===== src/rtl/tick_period_monitor.sv =====
// tick_period_monitor: measures the clock-cycle spacing between rising edges of
// a slow tick strobe, checks each period against EXPECTED +/- TOL, tracks lock
// after LOCK_COUNT consecutive good periods and counts errors (saturating).
module tick_period_monitor #(
    parameter int unsigned N          = 17,
    parameter int unsigned EXPECTED   = 100000,
    parameter int unsigned TOL        = 2,
    parameter int unsigned LOCK_COUNT = 4
) (
    input  logic         clock,
    input  logic         reset,
    input  logic         tick_in,
    output logic [N-1:0] period,
    output logic         period_valid,
    output logic         in_window,
    output logic         too_short,
    output logic         too_long,
    output logic         locked,
    output logic [7:0]   err_count
);

    localparam int unsigned W = N + 1;
    // Bounds are one bit wider than the counter so EXPECTED+TOL cannot wrap.
    localparam logic [W-1:0] LO_BOUND    = (EXPECTED >= TOL) ? W'(EXPECTED - TOL) : W'(0);
    localparam logic [W-1:0] HI_BOUND    = W'(EXPECTED + TOL);
    localparam logic [N-1:0] CNT_MAX     = {N{1'b1}};
    localparam logic [3:0]   LOCK_TARGET = 4'(LOCK_COUNT);

    typedef enum logic [1:0] {
        IDLE    = 2'd0,
        MEASURE = 2'd1,
        TIMEOUT = 2'd2
    } state_t;

    state_t       state, state_next;
    logic         tick_d;
    logic [N-1:0] cnt, cnt_next;
    logic [3:0]   good_run, good_run_next;
    logic [N-1:0] period_next;
    logic         period_valid_next;
    logic         in_window_next;
    logic         too_short_next;
    logic         too_long_next;
    logic         locked_next;
    logic [7:0]   err_count_next;
    logic         err_event;
    logic         tick_edge;
    logic [W-1:0] cnt_ext;

    assign tick_edge = tick_in & ~tick_d;
    assign cnt_ext   = {1'b0, cnt};

    // Next-state and next-output logic for the measurement FSM.
    always_comb begin
        state_next        = state;
        cnt_next          = cnt;
        good_run_next     = good_run;
        period_next       = period;
        period_valid_next = 1'b0;
        in_window_next    = in_window;
        too_short_next    = too_short;
        too_long_next     = too_long;
        locked_next       = locked;
        err_count_next    = err_count;
        err_event         = 1'b0;

        case (state)
            IDLE: begin
                if (tick_edge) begin
                    state_next = MEASURE;
                    cnt_next   = N'(1);
                end
            end
            MEASURE: begin
                if (tick_edge) begin
                    cnt_next          = N'(1);
                    period_next       = cnt;
                    period_valid_next = 1'b1;
                    if ((cnt_ext >= LO_BOUND) && (cnt_ext <= HI_BOUND)) begin
                        in_window_next = 1'b1;
                        too_short_next = 1'b0;
                        too_long_next  = 1'b0;
                        if (good_run < LOCK_TARGET) begin
                            good_run_next = good_run + 4'd1;
                        end
                        if (good_run_next == LOCK_TARGET) begin
                            locked_next = 1'b1;
                        end
                    end else begin
                        in_window_next = 1'b0;
                        too_short_next = (cnt_ext < LO_BOUND);
                        too_long_next  = (cnt_ext > HI_BOUND);
                        good_run_next  = 4'd0;
                        locked_next    = 1'b0;
                        err_event      = 1'b1;
                    end
                end else if (cnt == CNT_MAX) begin
                    // Flags are reported on entry so they appear one cycle after cnt saturates.
                    state_next     = TIMEOUT;
                    too_long_next  = 1'b1;
                    too_short_next = 1'b0;
                    in_window_next = 1'b0;
                    good_run_next  = 4'd0;
                    locked_next    = 1'b0;
                    err_event      = 1'b1;
                end else begin
                    cnt_next = cnt + N'(1);
                end
            end
            TIMEOUT: begin
                // Any edge seen here is deliberately dropped; the next edge restarts from IDLE.
                state_next = IDLE;
            end
            default: begin
                state_next = IDLE;
            end
        endcase

        if (err_event && (err_count != 8'hFF)) begin
            err_count_next = err_count + 8'd1;
        end
    end

    // State and output registers with synchronous reset.
    always_ff @(posedge clock) begin
        if (reset) begin
            state        <= IDLE;
            tick_d       <= 1'b0;
            cnt          <= '0;
            good_run     <= 4'd0;
            period       <= '0;
            period_valid <= 1'b0;
            in_window    <= 1'b0;
            too_short    <= 1'b0;
            too_long     <= 1'b0;
            locked       <= 1'b0;
            err_count    <= 8'd0;
        end else begin
            state        <= state_next;
            tick_d       <= tick_in;
            cnt          <= cnt_next;
            good_run     <= good_run_next;
            period       <= period_next;
            period_valid <= period_valid_next;
            in_window    <= in_window_next;
            too_short    <= too_short_next;
            too_long     <= too_long_next;
            locked       <= locked_next;
            err_count    <= err_count_next;
        end
    end

endmodule


===== config.mk =====
export PLATFORM = asap7
export DESIGN_NAME = tick_period_monitor
export DESIGN_NICKNAME = d
export VERILOG_FILES = /design/src/rtl/tick_period_monitor.sv
export SDC_FILE = /design/constraint.sdc
export NUM_CORES = 1
export LEC_CHECK = 0
export BUFFER_PORTS_ARGS = -buffer_cell BUFx2_ASAP7_75t_R
export CAP_MARGIN = 20
export CORE_UTILIZATION = 59
export CORNER = BC
export DETAILED_ROUTE_END_ITERATION = 8
export PLACE_DENSITY = 0.82
export SKIP_CTS_REPAIR_TIMING = 1
export SYNTH_ARGS = -nofsm -noshare
export SYNTH_HDL_FRONTEND = slang
export SYNTH_SLANG_ARGS = --single-unit

===== constraint.sdc =====
# times in ps, capacitances in fF
create_clock -name clock -period 325 [get_ports clock]
set_clock_uncertainty 20 [all_clocks]
set_input_delay 16.25 -clock clock [delete_from_list [all_inputs] [get_ports clock]]
set_output_delay 16.25 -clock clock [all_outputs]
set_load 2 [all_outputs]

==> results.ini <==
[layout]
syn2layout_area_growth_pct = 9.921
fin_area_um2 = 43.13
seqCellArea_um2 = 15.75
fin_cells = 395
multi_input_area_um2 = 19.62
n_fill_cell = 347
finalNetCount = 339
layout-drive-gt1-share = 0.3501
antennaDiodeCount = 0

[clock_network]
cts_max_level = 2
cts-root-buf = BUFx2
clk_latency_ps = 44
cts_buffers = 5
clock-sinks = 54
cts.clk_slew.worst_paths_ps = 37
ctsLongestPathBuffers = 2
cts_tree = done

[yosys]
syn_area_um2 = 39.24
async_flop_share = 0
ys_types = 33
synthFlopType = DFFHQNx1
yosys.area.top_type_share = 0.4013
synth_warnings = 1
synthesis.instances = 306
synth-seq-area-share = 0.4013
synth.largest_area_cell = DFFHQNx1
synth_area_leaders = DFFHQNx1 40%, OA211x2 8.9%, INVx1 5.6%
postSynthRegisterBits = 54
synth.avg_cell_area_um2 = 0.1282
synth_nets = 309

[setup_path]
cp-end-kind = flop
r2r_end = err_count[7]
reg2reg_depth = 7
worstReg2RegStart = cnt[3]
start_kind = flop
crit_required_ps = 341
critPathMaxFanout = 10
crit_type = flop to flop
rrSetupSlack_ps = 41
cp_data_arrival_time_ps = 300

[floorplan]
core_um2 = 63.42
die_h_um = 10.15
num_rows = 29
dieArea_um2 = 103.1
die_x_um = 10.15
initial_core_util = 0.6186
io_pins = 33

[hold_path]
hold_depth = 5
holdPathEnd = err_count[1]
hp-class = input pin to flop
holdCritStartpoint = reset

[sta]
min_period_ps = 283.9
tightest_slew_ps = 134.8
rsz0062_at_grt = false
slew_headroom = 0.5787
setup_viol = 0
setup_tns_ps = 0
slew_viol_final = 0
timing.final.hold_violations = 0
max_freq_mhz = 3522
setup_ws_ps = 41.09
timing.final.crit_share = 0.8736

[detailed_routing]
drt_iter0_drc = 81
m2Wirelength_um = 267
via_count = 2783
via_per_inst = 7.046
m4_length_um = 76
ant_nets = 0
m3RoutedLength_um = 305
finalWirelength_um = 664
wl_per_cell_um = 1.681
highest_layer = M5
first_pass_iters = 3
drc = 0

[placement]
dp_cells = 379
dp_hpwl_um = 484.1
placed_area_um2 = 41.84
pre_cts_ws_ps = 54.79
numPortBuffers = 32
gp_congestion = 0.5592

[status]
status = finished clean

[job]
drv_cap = 0

[grt]
track_usage = 0.07984
overflow = 0
grt_max_degree = 36
grt_pass1_wl_um = 1074
grt_pass1_vias = 2382

[power_and_ir_drop]
p_leak_uw = 0.02727
p_per_area_mw_per_mm2 = 10020
ir_drop_mv = 2.411

cells by family (layout without fill, tap and decap cells):
logic type | count (synthesis) | count (layout) | synth area share
buffers and inverters | 70 | 101 | 0.09848
and+or+nand+nor | 99 | 99 | 0.2408
xor gates and xnor gates | 4 | 4 | 0.01635
AOI/OAI and AO/OA | 79 | 79 | 0.2430
DFF | 54 | 54 | 0.4013
critical path, cell delays in order (launching register included):
cell	delay [ps]
DFFHQNx1	60
OR5x1	45
OR3x2	35
OR4x1	32
AND2x4	21
OR5x1	34
AOI21x1	9
BUFx2	15
how the worst max path moves through the flow:
stage	from	to	depth (start not counted)
floorplan	cnt[3]	good_run[2]	8
global placement	cnt[3]	good_run[2]	6
detailed placement	cnt[3]	good_run[2]	6
CTS	cnt[2]	cnt[15]	6
global route	cnt[3]	err_count[7]	7
finish	cnt[3]	err_count[7]	7
power breakdown:
group | total [uW] | internal, uW | switching [uW]
Sequential | 262 | 258 | 3.69
Clock | 122 | 38.9 | 82.9
Combinational | 48.1 | 20.5 | 27.6
metal layers:
metal / global-route usage / vias to the layer above
M5: 0.01889 / 0
M3: 0.1492 / 162
M6: 0 / 0
M1: - / 1106
M7: 0 / -
M2: 0.1978 / 1494
M4: 0.02417 / 21
layout make-up:
type,instances,share of cell area
Multi-Input combinational cell,182,0.4550
Sequential cell,54,0.3651
Timing Repair Buffer,43,0.07370
Inverter,50,0.05071
Tap cell,58,0.03922
Clock buffer,7,0.01386
Clock inverter,1,0.002366
sequential cells by signal (all words and copies together) (netlist names):
name and cells:
cnt 17, period 17, err_count 8, good_run 4, state 2, in_window 1
locked 1, period_valid 1, tick_d 1, too_long 1, too_short 1
cells in the mapped netlist, types with 3 or more instances:
library cell	n
OR2x2	7
BUFx6f	3
AOI211x1	5
OR3x1	7
OA211x2	30
AOI21x1	6
INVx1	50
NAND2x1	23
XNOR2x2	3
DFFHQNx1	54
OR5x1	5
OR4x1	10
OA21x2	9
AO21x1	12
NOR2x1	12
BUFx2	17
NOR3x1	3
AND3x1	13
OAI21x1	9
AND2x2	10
AND4x1	4
per-stage QoR:
step | util | power [uW] | hold WS (ps)
3_3_place_gp | 0.6598 | 317.5 | 15.18
4_1_cts | 0.6708 | 430.5 | -33.94
3_5_place_dp | 0.6598 | 317.9 | 15.33
5_1_grt | 0.6800 | 441.3 | 8.045
2_1_floorplan | - | 309.0 | -0.7931
6_report | 0.6800 | 432.1 | 8.131
cell usage in the layout (no fill, tap or decap), types with 2 or more instances in the layout:
cell	netlist	routed
OA211x2	30	30
OR4x1	10	10
AND4x1	4	4
BUFx4f	0	2
NOR2x1	12	12
AND2x2	10	10
NOR3x1	3	3
OR2x2	7	7
AND3x1	13	13
BUFx3	0	3
INVx1	50	50
OAI21x1	9	9
OR5x1	5	5
OA31x2	2	2
DFFHQNx1	54	54
AO21x1	12	12
AOI21x1	6	6
OR3x1	7	7
AOI211x1	5	5
NAND2x1	23	23
XNOR2x2	3	3
BUFx2	17	45
AND5x1	2	2
OA21x2	9	9
(Power assumes the default switching activity.)
